## src/rtl/fp_pkg.sv

```systemverilog
// Shared FP definitions: op encodings, flag bit positions, dispatcher state encoding.
package fp_pkg;

    localparam int unsigned OP_W   = 2;
    localparam int unsigned RM_W   = 3;
    localparam int unsigned FLAG_W = 5;

    localparam logic [OP_W-1:0] FP_ADD = 2'b00;
    localparam logic [OP_W-1:0] FP_SUB = 2'b01;

    localparam int unsigned FLAG_NV = 4;
    localparam int unsigned FLAG_DZ = 3;
    localparam int unsigned FLAG_OF = 2;
    localparam int unsigned FLAG_UF = 1;
    localparam int unsigned FLAG_NX = 0;

    typedef enum logic [2:0] {
        ST_DRAIN   = 3'd0,
        ST_IDLE    = 3'd1,
        ST_LAUNCH  = 3'd2,
        ST_WAIT    = 3'd3,
        ST_RESPOND = 3'd4
    } disp_state_e;

endpackage

```

## src/rtl/fp_cycle_counter.sv

```systemverilog
// Clearable up-counter with a terminal-count compare against a per-cycle limit.
module fp_cycle_counter #(
    parameter int unsigned W = 4
) (
    input  logic         clk,
    input  logic         reset,
    input  logic         clr_i,
    input  logic         en_i,
    input  logic [W-1:0] term_i,
    output logic         tc_c
);

    logic [W-1:0] cnt_q;
    logic [W-1:0] cnt_d;

    always_comb begin
        cnt_d = cnt_q;
        if (clr_i) begin
            cnt_d = '0;
        end else if (en_i) begin
            cnt_d = cnt_q + W'(1);
        end
    end

    always_ff @(posedge clk) begin
        if (reset) begin
            cnt_q <= '0;
        end else begin
            cnt_q <= cnt_d;
        end
    end

    assign tc_c = (cnt_q == term_i);

endmodule

```

## src/rtl/fp_unit_dispatcher.sv

```systemverilog
// Requester side of the FP unit start/done handshake: accept one request, launch the
// unit, wait for done (or time out), present the response, drain after abort.
module fp_unit_dispatcher
    import fp_pkg::*;
#(
    parameter int unsigned XLEN         = 64,
    parameter int unsigned TIMEOUT      = 15,
    parameter int unsigned DRAIN_CYCLES = 8
) (
    input  logic              clk,
    input  logic              reset,
    input  logic              req_valid,
    output logic              req_ready,
    input  logic [OP_W-1:0]   req_op,
    input  logic [XLEN-1:0]   req_a,
    input  logic [XLEN-1:0]   req_b,
    input  logic [RM_W-1:0]   req_rm,
    output logic              unit_start,
    output logic [OP_W-1:0]   unit_op,
    output logic [XLEN-1:0]   unit_a,
    output logic [XLEN-1:0]   unit_b,
    output logic [RM_W-1:0]   unit_rm,
    input  logic              unit_done,
    input  logic [XLEN-1:0]   unit_result,
    input  logic [FLAG_W-1:0] unit_flags,
    output logic              rsp_valid,
    input  logic              rsp_ready,
    output logic [XLEN-1:0]   rsp_result,
    output logic [FLAG_W-1:0] rsp_flags,
    output logic              rsp_timeout,
    output logic              busy
);

    localparam int unsigned CNT_MAX = (TIMEOUT > DRAIN_CYCLES) ? TIMEOUT : DRAIN_CYCLES;
    localparam int unsigned CNT_W   = $clog2(CNT_MAX + 1);

    disp_state_e       state_q, state_d;
    logic              unit_start_q, unit_start_d;
    logic [OP_W-1:0]   op_q, op_d;
    logic [XLEN-1:0]   a_q, a_d;
    logic [XLEN-1:0]   b_q, b_d;
    logic [RM_W-1:0]   rm_q, rm_d;
    logic [XLEN-1:0]   res_q, res_d;
    logic [FLAG_W-1:0] flags_q, flags_d;
    logic              timeout_q, timeout_d;

    logic              cnt_clr;
    logic              cnt_en;
    logic              cnt_tc;
    logic [CNT_W-1:0]  cnt_term;

    // One counter serves both the drain window and the watchdog.
    assign cnt_term = (state_q == ST_DRAIN) ? CNT_W'(DRAIN_CYCLES - 1) : CNT_W'(TIMEOUT - 1);

    fp_cycle_counter #(
        .W (CNT_W)
    ) u_cnt (
        .clk    (clk),
        .reset  (reset),
        .clr_i  (cnt_clr),
        .en_i   (cnt_en),
        .term_i (cnt_term),
        .tc_c   (cnt_tc)
    );

    always_comb begin
        state_d      = state_q;
        unit_start_d = 1'b0;
        op_d         = op_q;
        a_d          = a_q;
        b_d          = b_q;
        rm_d         = rm_q;
        res_d        = res_q;
        flags_d      = flags_q;
        timeout_d    = timeout_q;
        cnt_clr      = 1'b0;
        cnt_en       = 1'b0;

        unique case (state_q)
            ST_DRAIN: begin
                if (cnt_tc) begin
                    state_d = ST_IDLE;
                end else begin
                    cnt_en = 1'b1;
                end
            end
            ST_IDLE: begin
                if (req_valid) begin
                    state_d      = ST_LAUNCH;
                    unit_start_d = 1'b1;
                    op_d         = req_op;
                    a_d          = req_a;
                    b_d          = req_b;
                    rm_d         = req_rm;
                end
            end
            ST_LAUNCH: begin
                cnt_clr = 1'b1;
                state_d = ST_WAIT;
            end
            ST_WAIT: begin
                cnt_en = 1'b1;
                // A done on the final watchdog cycle still counts as a real completion.
                if (unit_done) begin
                    res_d     = unit_result;
                    flags_d   = unit_flags;
                    timeout_d = 1'b0;
                    state_d   = ST_RESPOND;
                end else if (cnt_tc) begin
                    res_d     = '0;
                    flags_d   = '0;
                    timeout_d = 1'b1;
                    state_d   = ST_RESPOND;
                end
            end
            ST_RESPOND: begin
                if (rsp_ready) begin
                    state_d = timeout_q ? ST_DRAIN : ST_IDLE;
                    cnt_clr = timeout_q;
                end
            end
            default: begin
                state_d = ST_DRAIN;
            end
        endcase
    end

    always_ff @(posedge clk) begin
        if (reset) begin
            state_q      <= ST_DRAIN;
            unit_start_q <= 1'b0;
            op_q         <= '0;
            a_q          <= '0;
            b_q          <= '0;
            rm_q         <= '0;
            res_q        <= '0;
            flags_q      <= '0;
            timeout_q    <= 1'b0;
        end else begin
            state_q      <= state_d;
            unit_start_q <= unit_start_d;
            op_q         <= op_d;
            a_q          <= a_d;
            b_q          <= b_d;
            rm_q         <= rm_d;
            res_q        <= res_d;
            flags_q      <= flags_d;
            timeout_q    <= timeout_d;
        end
    end

    assign req_ready   = (state_q == ST_IDLE);
    assign rsp_valid   = (state_q == ST_RESPOND);
    assign busy        = (state_q != ST_IDLE);
    assign unit_start  = unit_start_q;
    assign unit_op     = op_q;
    assign unit_a      = a_q;
    assign unit_b      = b_q;
    assign unit_rm     = rm_q;
    assign rsp_result  = res_q;
    assign rsp_flags   = flags_q;
    assign rsp_timeout = timeout_q;

endmodule

```

## config.mk

```make
export PLATFORM = ihp-sg13g2
export DESIGN_NAME = fp_unit_dispatcher
export DESIGN_NICKNAME = d
export VERILOG_FILES = /design/src/rtl/fp_pkg.sv /design/src/rtl/fp_cycle_counter.sv /design/src/rtl/fp_unit_dispatcher.sv
export SDC_FILE = /design/constraint.sdc
export NUM_CORES = 1
export LEC_CHECK = 0
export BUFFER_PORTS_ARGS = -buffer_cell sg13g2_buf_2
export CAP_MARGIN = 0
export CORE_MARGIN = 20
export CORE_UTILIZATION = 50
export DETAILED_ROUTE_END_ITERATION = 10
export PLACE_DENSITY = 0.82
export SYNTH_ARGS = -nofsm -noshare
export SYNTH_HDL_FRONTEND = slang
export SYNTH_SLANG_ARGS = --single-unit
```

## constraint.sdc

```tcl
create_clock -name clk -period 1.29 [get_ports clk]
set_input_delay 0.129 -clock clk [delete_from_list [all_inputs] [get_ports clk]]
set_output_delay 0.129 -clock clk [all_outputs]
set_load 0.01 [all_outputs]
```

---- Word-level counts from Yosys, hierarchy flattened ----
Index checks and enable logic that the tools add are counted.
operators by class
  $add $sub $neg .......................... 1
  multiply operators ...................... 0
  divide/modulo/power cells ............... 0
  magnitude comparators ................... 0
  equality and inequality tests ........... 10
  shift operators ......................... 0
  muxes and demuxes ....................... 19
  bitwise logic cells ..................... 1
  reductions and logical operators ........ 7
operator list
  operator                                              count
  2-to-1 mux 64 bit                                     2
  2-to-1 mux 3 bit                                      5
  one-hot mux 3 bit (5 select lines)                    1
  2-to-1 mux 5 bit                                      2
  equality test 3 x 2 -> 1 bit (second input constant)  2
  2-to-1 mux 1 bit                                      6
  adder 4 x 1 -> 4 bit (second input constant)          1
  equality test 4 bit                                   1
  2-to-1 mux 4 bit                                      1
  != test 2 bit (second input constant)                 2
  one-hot mux 1 bit (2 select lines)                    2
  AND reduction 2 bit                                   2
  AND reduction 4 bit                                   1
  OR reduction 2 bit                                    2
  equality test 3 x 1 -> 1 bit (second input constant)  1
  equality test 3 bit (second input constant)           1
  zero test 3 bit                                       1
  != test 3 x 1 -> 1 bit (second input constant)        1
  != test 3 bit (second input constant)                 1
  != test 2 x 1 -> 1 bit (second input constant)        1
  nonzero test 2 bit                                    1
  inverter 1 bit                                        1
word-level totals
  bits in registers ....................... 211
  latch bits .............................. 0
  memory bits (writable) .................. 0
  memory bits (read-only) ................. 0
  input port bits ......................... 207
  word-level logic and storage cells ...... 48
  memories kept ........................... 0

---- Depth between registers and ports, before layout ----
Gate-level depths: netlist of run 1.
  depth in word-level cells ............... 6
  mapped depth ............................ 9
  gate-level depth less buffers ........... 5

---- Modules after synthesis ----
A second synthesis of run 1 with hierarchy kept.
unflattened totals
  cells, all modules ...................... 881
  area, all modules ....................... 17410.1 µm²
by module, submodules not included
  module              times used  cells each  area each (µm²)
  fp_unit_dispatcher  1           860         17009.1
  fp_cycle_counter    1           21          401.0

---- Least setup slack after synthesis of run 1 ----
OpenSTA, ideal clock, no wires.
  kind .................................... register to register
  start point ............................. register state_q[2]
  end point ............................... register a_q[0], in the netlist unit_a[0]
  library setup time ...................... 0.128 ns
  arrival ................................. 0.974 ns
  required time ........................... 1.162 ns
  path slack .............................. 0.187 ns
  stages on the path, launching flop included .. 10
  period minus slack after synthesis ...... 1.103 ns
  cells stage by stage .................... dfrbpq_1 -> buf_8 -> nand2b_2 -> nor2_2 -> and2_2 -> buf_16 -> buf_16 -> buf_16 -> nand2_2 -> a21oi_2
on the way
  cells in the longest elaborated chain, start to end .. 2
RTL lines
  item                                  RTL line                   source
  start, declared                       fp_unit_dispatcher.sv:37   disp_state_e state_q, state_d;
  start signal, assigned                fp_unit_dispatcher.sv:140  state_q <= state_d;
  equality test 3 x 1 -> 1 bit          -
  named net req_ready                   fp_unit_dispatcher.sv:13   output logic req_ready,
  AND reduction 2 bit (no source line)  -
  end signal, assigned                  fp_unit_dispatcher.sv:133  a_q <= '0;
  end signal, assigned                  fp_unit_dispatcher.sv:143  a_q <= a_d;
  end, declared                         fp_unit_dispatcher.sv:40   logic [XLEN-1:0] a_q, a_d;
The timed path passes the listed nets, and every way through them passes these cells.
A chain may end at the register's enable or synchronous reset.

---- Final worst setup path of run 1 ----
  start point ............................. register state_q[2]
  end point ............................... register a_q[43], in the netlist unit_a[43]
on the way
  cells in the longest elaborated chain, start to end .. 2
RTL lines
  item                                  RTL line                  source
  equality test 3 x 1 -> 1 bit          fp_unit_dispatcher.sv:79  unique case (state_q)
  AND reduction 2 bit (no source line)  -
No other way between the ends.

==> run summary, run 1 <==
Design Area, Final - 0.02600 mm^2
# IOs - 414
Power Density - 677.9 mW/mm^2
Endpoint, Worst Hold - unit_b[9]
DR vias - 9626
Max Freq - 793.7 MHz
Min Hold Slack - 0.01691 ns
Max cap viols - 0
Post-DP HPWL - 35.12 mm
Outcome - finished clean
Initial antenna violation count - 0
Crit path DAT - 1.42 ns
Leakage - 729.6 nW
Clk buf depth - 3
# rows - 48
Ys Warns - 1
Die Span X - 225.4 um
Total Routing Usage GR - 0.1366
Initial core utilization - 0.5124
Synthesis-to-layout area growth - 51.31%
Htree depth - 2
Slew margin rel. - 0.8927
Hold Path Depth - 3
NumNets Final - 1931
FF-to-FF setup slack - 0.03 ns
Reg2reg start - state_q[2]
Share of cells above drive strength 1 - 0.3747
Yosys cell types - 31
Final Cycle Share - 0.9767
Sequential fraction of the synthesis area - 0.6017
Max-fanout violation count - 0
Worst slew pin tran - 0.2691 ns
Crit path capture type - flip-flop
Most frequent cells in the layout - buf_2, tiehi, dfrbpq_1, nand2_1, dlygate4sd3_1
GP Congestion - 0.6311
First-pass GRT wire length - 78.57 mm
Metal4 WL - 3.814 mm
Cell count of the worst reg-to-reg path - 8
Min-delay src - req_b[9]
Final ANT Viol Nets - 0
Later-pin clock latency in the skew report - 0.30 ns
DR DRC count - 0
Largest net degree at the start of global routing - 9
Clock skew - 0.006164 ns
Syn avg cell area - 19.64 um^2
TritonCTS buffer count - 32
Drt first pass iters - 5
Gr ovfl total - 0
# setup viols final - 0
CP max FO - 8
CTS Sinks - 211
Post-synthesis register bit count - 211
FF-to-FF End - unit_a[43]
Post-synthesis instance total - 875
Metal2 Wirelength - 28.04 mm
CTS tree - built
Number of port buffers - 413
Setup TNS Final - 0 ns
Critical path type - reg -> reg
Total die area - 0.05079 mm^2
Synthesized area - 0.01718 mm^2
DR vias/cell - 5.584
Mean routed wirelength per cell - 31.90 um
Critical Path Source Type - flip-flop
Area after DPL - 0.02204 mm^2
Tap Count - 0
Chip height - 225.4 um
Maximum vdd drop - 10180 uV
Core ar. - 0.03353 mm^2
Drt initial violations - 715
Vias in the first global route - 9693
Minimum clock period - 1.260 ns
Most common cell after layout, fill and taps aside - buf_2
Antenna Cells - 0
Path type of the worst min-delay path - in -> reg
WP data required - 1.45 ns
Final Hold Viols - 0
Metal3 WL - 23.14 mm
Clk slew on worst S/H paths - 0.03 ns
Slew Limit Fails - 0
Final WL - 55.00 mm
CTS root buffer - buf_8
==> what timing repair did <==
item / in CTS / in global routing
gates resized for setup: 0 / 17
setup buffers: 0 / 9
endpoints found under the setup margin: 0 / 75
endpoints found under the hold margin: 140 / 5
hold buffers: 140 / 5
==> per-layer routing <==
layer / GRT usage / share of wire
Metal5: 0 / 0
Metal4: 0.01523 / 0.069
Metal3: 0.2016 / 0.42
Metal2: 0.3477 / 0.51
==> worst max path at each step <==
| stage | startpoint | to | slack, ns | depth (start not counted) |
|---|---|---|---|---|
| 5_1_grt | state_q[2] | unit_a[43] | -0.01 | 8 |
| 6_report | state_q[2] | unit_a[43] | 0.03 | 8 |
| 2_1_floorplan | state_q[2] | unit_a[0] | 0.19 | 9 |
| 3_3_place_gp | state_q[2] | unit_a[58] | 0.10 | 7 |
| 4_1_cts | u_cnt.cnt_q[1] | rsp_result[37] | 0.02 | 7 |
| 3_5_place_dp | state_q[2] | rsp_result[29] | 0.06 | 7 |
==> power by group <==
group,switching (mW),internal (mW)
registers,0.184,9.50
clock network,1.94,3.53
logic,1.34,1.13
==> worst max-delay path: stages (launching register included) <==
cell      delay (ns)
dfrbpq_1        0.17
nand2b_2        0.14
nor2_2          0.10
and2_2          0.14
buf_4           0.12
buf_8           0.09
buf_2           0.14
nand2_1         0.11
a21oi_1         0.10
==> state kept, by name, summed over array words and instances, names as in the netlist <==
register	cells
unit_rm	3
u_cnt.cnt_q	4
unit_b	64
rsp_timeout	1
unit_start	1
unit_a	64
rsp_result	64
rsp_flags	5
unit_op	2
state_q	3
==> logic make-up after synthesis <==
kind of cell | Yosys count | share of synthesized area
other | 1 | 0.0004225
XOR/XNOR | 1 | 0.0008449
flip-flops | 211 | 0.6017
AO/OA/AOI/OAI | 216 | 0.1441
AND/OR/NAND/NOR | 302 | 0.1473
buffers and inverters | 142 | 0.1035
multiplexers | 2 | 0.002112
==> metrics by stage <==
step                std cells    util  total power [mW]  setup slack (ns)
detailed placement       1536  0.6574             11.75           0.05779
global route             1724  0.7754             18.08          -0.01249
floorplan                1085       -             11.14            0.1875
CTS                      1710  0.7683             17.43           0.01624
finish                   1724  0.7754             17.62           0.03012
global placement         1536  0.6574             11.69            0.1034
==> synth_stat cells (all sizes together) <==
cell,number,area share
nand2b,2,0.0014
nand3,2,0.0011
dfrbpq,211,0.60
nor2,10,0.0046
a21oi,139,0.096
xnor2,1,0.00084
nor3,4,0.0030
o21ai,6,0.0032
nand2,271,0.13
or2,1,0.00053
a221oi,1,0.00084
nand3b,1,0.00074
buf,65,0.079
inv,77,0.024
or3,3,0.0022
and2,5,0.0027
nor2b,1,0.00053
tiehi,1,0.00042
nor4,2,0.0013
mux2,2,0.0021
a22oi,70,0.044
==> cell type report <==
cell class,instances,area [um^2]
timing repair buffer,670,7212
tie,211,1531
clock buffer,34,1433
fill,1186,7532
inverter,77,419.1
sequential,211,10340
multi-input combinational,521,5060
No activity file was read; power rests on OpenSTA's default activity.
==> run 2: changes to the inputs <==
--- a/config.mk
+++ b/config.mk
@@ -5,12 +5,12 @@
 export SDC_FILE = /design/constraint.sdc
 export NUM_CORES = 1
 export LEC_CHECK = 0
-export BUFFER_PORTS_ARGS = -buffer_cell sg13g2_buf_2
 export CAP_MARGIN = 0
 export CORE_MARGIN = 20
-export CORE_UTILIZATION = 50
+export CORE_UTILIZATION = 61
 export DETAILED_ROUTE_END_ITERATION = 10
-export PLACE_DENSITY = 0.82
+export DONT_BUFFER_PORTS = 1
+export PLACE_DENSITY = 0.81
 export SYNTH_ARGS = -nofsm -noshare
 export SYNTH_HDL_FRONTEND = slang
 export SYNTH_SLANG_ARGS = --single-unit
==> run 2 against run 1 <==
The flow now finishes with violations (negative hold slack, max-fanout violations, negative setup slack); setup slack got worse by 0.076 ns; clock power about the same; non-clock buffer count decreased by 358; die area decreased by 15%; hold slack got worse by 0.067 ns; core utilization increased by 8.0 points; critical path depth unchanged; sequential power increased by 2%; clock skew increased by 0.0086 ns; via count decreased by 7.3%; routed wire length increased by 0.40%; clock-buffer cell count unchanged; critical endpoint is now unit_b[18]; highest routed layer is now Metal5.
==> run summary, run 2 (synthesis gave the netlist of run 1 again) <==
Outcome - finished with violations
Cell count of the worst reg-to-reg path - 8 (unchanged)
Clock skew - 0.01473 ns (+0.008562 ns)
Layout Cells excl Fill - 1366 (-21%)
DR vias - 8920 (-7.3%)
Number of port buffers - 0 (-100%)
CP max stage cell - and2_2
FF-to-FF setup slack - -0.05 ns (-0.08 ns)
Final Cycle Share - 1.035 (+0.05878)
Final Hold Viols - 58 (+58)
Initial antenna violation count - 0 (unchanged)
Largest delay share family, worst path - simple AND/OR/NAND/NOR gates
# fillers - 713 (-40%)
Vias in the first global route - 8388 (-13%)
Critical path type - reg -> reg
CP Cell Sequence - nand2b_2 -> nor2_2 -> and2_2 -> buf_8 -> buf_2 -> buf_8 -> nand2_1 -> a21oi_1
Minimum clock period - 1.336 ns (+0.07582 ns)
Core ar. - 0.02723 mm^2 (-19%)
Worst Setup SP - state_q[2]
Maximum vdd drop - 40310 uV (+300%)
Drt first pass iters - 5 (unchanged)
Placed cell count - 1114 (-27%)
CTS Sinks - 211 (unchanged)
Clk buf depth - 3 (unchanged)
CTS root buffer - buf_8
Synthesis-to-layout area growth - 35.61%
FF-to-FF End - unit_b[18]
Drt initial violations - 878 (+23%)
Crit path DAT - 1.49 ns (+0.07 ns)
# setup viols final - 5 (+5)
DR DRC count - 0 (unchanged)
Largest net degree at the start of global routing - 142 (+133)
Tap Count - 0 (unchanged)
Max Freq - 748.7 MHz (-5.7%)
Slew Limit Fails - 0 (unchanged)
Post-layout util - 0.8557 (+0.08035)
Htree depth - 2 (unchanged)
First-pass GRT wire length - 72.01 mm (-8.3%)
Gr ovfl total - 0 (unchanged)
Total Routing Usage GR - 0.1531 (+0.01650)
Clk slew on worst S/H paths - 0.03 ns (about the same)
Max-fanout violation count - 3 (+3)
CP most frequent cell - buf_8
Reg2reg start - state_q[2]
Slew margin rel. - 0.7567 (-0.1360)
TritonCTS buffer count - 32 (unchanged)
# rows - 43 (-10%)
Later-pin clock latency in the skew report - 0.31 ns (about the same)
Leakage - 490.7 nW (-33%)
Most frequent cells in the layout - dlygate4sd3_1, dfrbpq_1, tiehi, nand2_1, inv_1
Setup crit end - unit_b[18]
Max cap viols - 0 (unchanged)
# IOs - 414 (unchanged)
Critical Path Source Type - flip-flop
Worst slew pin tran - 0.6101 ns (+0.3410 ns)
Antenna Cells - 0 (unchanged)
Min-delay src - reset
Chip height - 207.8 um (-7.8%)
DR vias/cell - 6.530 (+17%)
CP Buf/Inv Count - 3 (unchanged)
Failing checks - negative hold slack, max-fanout violations, negative setup slack
Mean routed wirelength per cell - 40.42 um (+27%)
Crit path capture type - flip-flop
Final ANT Viol Nets - 0 (unchanged)
NumNets Final - 1573 (-19%)
RSZ-0062 raised after global routing - true
GP Congestion - 0.6183 (-2.0%)
Power Density - 745.8 mW/mm^2 (+10%)
CP peak stage delay - 0.19 ns (+0.02 ns)
Total die area - 0.04319 mm^2 (-15%)
Worst path depth - 8 (unchanged)
Die Span X - 207.8 um (-7.8%)
Post-DP HPWL - 31.57 mm (-10%)
Min Hold Slack - -0.04978 ns (-0.06669 ns)
CP max FO - 8 (unchanged)
Worst setup margin - -0.04570 ns (-0.07582 ns)
Path type of the worst min-delay path - in -> reg
Final WL - 55.21 mm (+0.40%)
Initial core utilization - 0.6310 (+0.1186)
WP data required - 1.44 ns (about the same)
Share of cells above drive strength 1 - 0.1698 (-0.2049)
CTS tree - built
## run 2: cell count changes in the layout (fill, tap and decap cells not counted), sizes merged
| cell | delta |
|---|---|
| dlygate4sd3 | +66 |
| buf | -424 |
## run 2: through the flow
step	power, mW	instance area (um^2)	setup WS (ns)	setup TNS (ns)
6_report	17.38	23300	-0.04570	-0.1118
4_1_cts	16.98	23070	0.01493	0
2_1_floorplan	11.14	18710	0.1875	0
3_3_place_gp	11.19	18250	0.09284	0
5_1_grt	17.74	23300	-0.1016	-1.776
3_5_place_dp	11.25	18280	-0.1434	-0.6140
## run 2: repair_timing
item,CTS,global route
gates resized for setup,1,15
setup endpoints to repair,15,63
pin swaps,1,3
setup buffers,2,5
hold buffers,204,7
gates cloned,0,0
endpoints found under the hold margin,206,11
## run 2: worst min path at each step
| stage | cells after the start | to |
|---|---|---|
| 6_report | 1 | unit_start |
| 5_1_grt | 1 | unit_start |
| 4_1_cts | 1 | unit_b[0] |
| 3_5_place_dp | 1 | rsp_timeout |
| 3_3_place_gp | 1 | rsp_timeout |
| 2_1_floorplan | 1 | rsp_timeout |
## run 2: final cells by class
type	instances	area, um^2	share of cell area
Sequential cell	211	10340	0.4436
Multi-Input combinational cell	521	5071	0.2176
Timing Repair Buffer	312	4507	0.1934
Tie cell	211	1531	0.06572
Clock buffer	34	1433	0.06152
Inverter	77	420.9	0.01807
## run 2: routing by layer
metal	routed length, um	global-route usage	part of all wire	vias to the layer above
Metal1	-	-	-	3798
Metal3	22140	0.2157	0.40	691
Metal5	228	0	0.0041	-
Metal4	5608	0.01423	0.10	29
Metal2	27230	0.4057	0.49	4402
## run 2: worst reg2reg max path: cells and delay by family, from the launching register on
kind                   cells  stage delay, ns
flip-flops                 1            0.17
buffers and inverters      3            0.38
AND/OR/NAND/NOR            4            0.52
AO/OA/AOI/OAI              1            0.11
## run 2: power by group
part	switching (mW)	internal, mW
registers	0.367	9.49
clock network	1.96	3.53
logic	1.09	0.926
==> run 3: changes to the inputs <==
--- a/config.mk
+++ b/config.mk
@@ -5,6 +5,7 @@
 export SDC_FILE = /design/constraint.sdc
 export NUM_CORES = 1
 export LEC_CHECK = 0
+export ABC_AREA = 1
 export CAP_MARGIN = 0
 export CORE_MARGIN = 20
 export CORE_UTILIZATION = 61
==> run 3 against run 2 <==
Critical endpoint is now unit_b[1]; clock skew shrank 0.0067 ns; final area is 5.2% lower; combinational power down 25%; the run ends with negative hold slack unresolved; routed wire length fell by 9.9%; highest routed layer unchanged; non-clock buffer count fell by 60; clock power down 1%.
==> run summary, run 3 <==
Tap Count - 0 (unchanged)
DR vias/cell - 6.333 (-3.0%)
Slew margin rel. - 0.9148 (+0.1581)
Leakage - 520.7 nW (+6.1%)
Layout Cells excl Fill - 1381 (+1.1%)
Max-fanout violation count - 0 (-3)
Area after DPL - 0.01842 mm^2 (+0.80%)
Chip height - 207.4 um (-0.21%)
DR vias - 8746 (-2.0%)
DR DRC count - 0 (unchanged)
Maximum vdd drop - 4379 uV (-89%)
Share of cells above drive strength 1 - 0.08255 (-0.08729)
Cell count of the worst reg-to-reg path - 8 (unchanged)
GP Congestion - 0.6215 (+0.52%)
Synthesized area - 0.01709 mm^2 (-0.52%)
Yosys cell types - 26 (-16%)
CTS Sinks - 211 (unchanged)
Min Hold Slack - -0.1205 ns (-0.07070 ns)
Minimum clock period - 1.258 ns (-0.07760 ns)
Largest net degree at the start of global routing - 74 (-48%)
Ys Warns - 1 (unchanged)
Initial core utilization - 0.6296 (-0.001461)
Metal3 usage - 0.2125 (-0.003173)
Logic gate share of total power - 0.087 (-0.029)
Htree depth - 2 (unchanged)
CP max FO - 8 (unchanged)
Reg2reg start - state_q[0]
CTS tree - built
First-pass GRT wire length - 70.05 mm (-2.7%)
Count leader, synth - dfrbpq_1
Final Hold Viols - 72 (+24%)
Slew Limit Fails - 0 (unchanged)
Later-pin clock latency in the skew report - 0.30 ns (about the same)
Internal - 13.95 mW (about the same)
Clk slew on worst S/H paths - 0.03 ns (about the same)
Crit path DAT - 1.41 ns (-0.08 ns)
Number of port buffers - 0 (unchanged)
Share of the synthesized area in the top cell type - 0.6047 (+0.003038)
Switching share of power - 0.1929 (-0.004076)
Seq pwr share - 0.598 (+0.030)
Metal2 Wirelength - 25.05 mm (-8.0%)
Clk buf depth - 3 (unchanged)
Metal4 WL - 3.810 mm (-32%)
Vias in the first global route - 8308 (-0.95%)
Critical Path Source Type - flip-flop
Gr ovfl total - 0 (unchanged)
Metal2 Usage GRT - 0.3894 (-0.01630)
Antenna Cells - 0 (unchanged)
NumNets Final - 1588 (+0.95%)
Drt initial violations - 652 (-26%)
Syn avg cell area - 17.79 um^2 (-9.4%)
Clock skew - 0.007990 ns (-0.006736 ns)
Post-place setup slack - -0.009284 ns (+0.1341 ns)
Drt first pass iters - 5 (unchanged)
Max cap viols - 0 (unchanged)
RSZ-0062 raised after global routing - true
Worst slew pin tran - 0.2137 ns (-0.3964 ns)
Failing checks - negative hold slack
Worst Setup SP - state_q[0]
Max Freq - 794.8 MHz (+6.2%)
Top_reg_cell synth - dfrbpq_1
Total Routing Usage GR - 0.1481 (-0.005077)
Initial antenna violation count - 0 (unchanged)
Path type of the worst min-delay path - in -> reg
Most Crowded Layer GR - Metal2
Placed cell count - 1216 (+9.2%)
Post-synthesis instance total - 961 (+9.8%)
Final Cycle Share - 0.9753 (-0.06016)
Die Span X - 207.4 um (-0.21%)
Core ar. - 0.02715 mm^2 (-0.29%)
Synth area leader - dfrbpq_1
# IOs - 414 (unchanged)
Power Density - 782.5 mW/mm^2 (+4.9%)
Tot Pwr - 17.29 mW (-0.51%)
Crit path capture type - flip-flop
FF-to-FF setup slack - 0.03 ns (+0.08 ns)
Most common cell after layout, fill and taps aside - tiehi
Synthesis-to-layout area growth - 29.25%
Worst setup margin - 0.03190 ns (+0.07760 ns)
Post-DP HPWL - 32.29 mm (+2.3%)
TritonCTS buffer count - 32 (unchanged)
Critical path type - reg -> reg
Setup crit end - unit_b[1]
Final ANT Viol Nets - 0 (unchanged)
CTS root buffer - buf_8
WP data required - 1.45 ns (about the same)
Metal4 Use GR - 0.01180 (-0.002433)
Total die area - 0.04301 mm^2 (-0.42%)
Post-synthesis register bit count - 211 (unchanged)
Sequential fraction of the synthesis area - 0.6047 (+0.003038)
FF-to-FF End - unit_b[1]
# setup viols final - 0 (-5)
# rows - 43 (unchanged)
Metal3 WL - 20.76 mm (-6.3%)
Leading post-synthesis cells by cell area - dfrbpq_1, a21oi_1, o21ai_1
Post-CTS Hold Fix Bufs - 130 (-36%)
Final WL - 49.77 mm (-9.9%)
P_sw - 3.334 mW (-2.6%)
Mean routed wirelength per cell - 36.04 um (-11%)
Clock Power Share - 0.315 (about the same)
Design Area, Final - 0.02209 mm^2 (-5.2%)
Most frequent cells in the layout - tiehi, dfrbpq_1, a21oi_1, inv_1, o21ai_1
Most instantiated cells after synthesis - dfrbpq_1, a21oi_1, inv_1, o21ai_1, nand3_1
Outcome - finished with violations
run 3: changes by cell type in the layout (fill, tap and decap cells not counted), sizes merged, moves of 69 or more:
cell	delta
a22oi	-69
dlygate4sd3	-81
nand2	-184
o21ai	+129
nand3	+73
inv	+69
run 3: layout make-up:
class / count / area, um^2
multi-input cells: 527 / 4757
tie cells: 211 / 1531
fillers: 832 / 5057
inverters: 146 / 814.7
clock buffers: 34 / 1433
repair buffers: 252 / 3217
flip-flops and latches: 211 / 10340
run 3: stage by stage:
stage               hold WS (ns)  utilization    TNS, ns
finish                   -0.1205       0.8138          0
global route             -0.1255       0.8138   -0.01684
CTS                      -0.1180       0.8102          0
detailed placement        0.2096       0.6786  -0.009284
global placement          0.2058       0.6786          0
floorplan                 0.2379            -          0
run 3: worst min-delay path by stage:
stage               startpoint             end  slack (ns)  depth (start not counted)
3_5_place_dp             reset  rsp_result[36]        0.21                          1
4_1_cts                  reset  rsp_result[36]       -0.12                          1
5_1_grt                  reset  rsp_result[60]       -0.13                          1
6_report                 reset  rsp_result[60]       -0.12                          1
3_3_place_gp             reset  rsp_result[62]        0.21                          1
2_1_floorplan  unit_result[53]  rsp_result[53]        0.24                          2
run 3: timing repair:
item | CTS | global route
resized for setup | 2 | 33
pin swaps | 0 | 3
setup endpoints to repair | 15 | 75
setup buffers | 2 | 0
endpoints found under the hold margin | 202 | 72
run 3: cell families after synthesis:
family	share of synthesized area
simple gates	0.09160
other cells	0.0004246
flops	0.6047
buf+inv	0.1179
compound gates	0.1853
run 3: power groups by stage:
| stage | logic (mW) | registers [mW] | clock network (mW) |
|---|---|---|---|
| floorplan | 0.961 | 10.2 | 0 |
| global placement | 1.02 | 10.4 | 0 |
| detailed placement | 1.07 | 10.4 | 0 |
| CTS | 1.34 | 10.3 | 5.39 |
| global route | 1.63 | 10.4 | 5.69 |
| finish | 1.51 | 10.3 | 5.44 |
run 3: critical path: stages (launching register included):
cell      delay, ns
dfrbpq_2       0.21
inv_1          0.07
nor3_2         0.10
nand2_1        0.09
buf_8          0.11
buf_4          0.10
buf_1          0.12
buf_1          0.17
a21oi_1        0.15
run 3: layer usage:
metal / part of all wire / up-vias
Metal5: 0.0032 / -
Metal4: 0.077 / 13
Metal3: 0.42 / 522
Metal2: 0.50 / 4256
Metal1: - / 3955
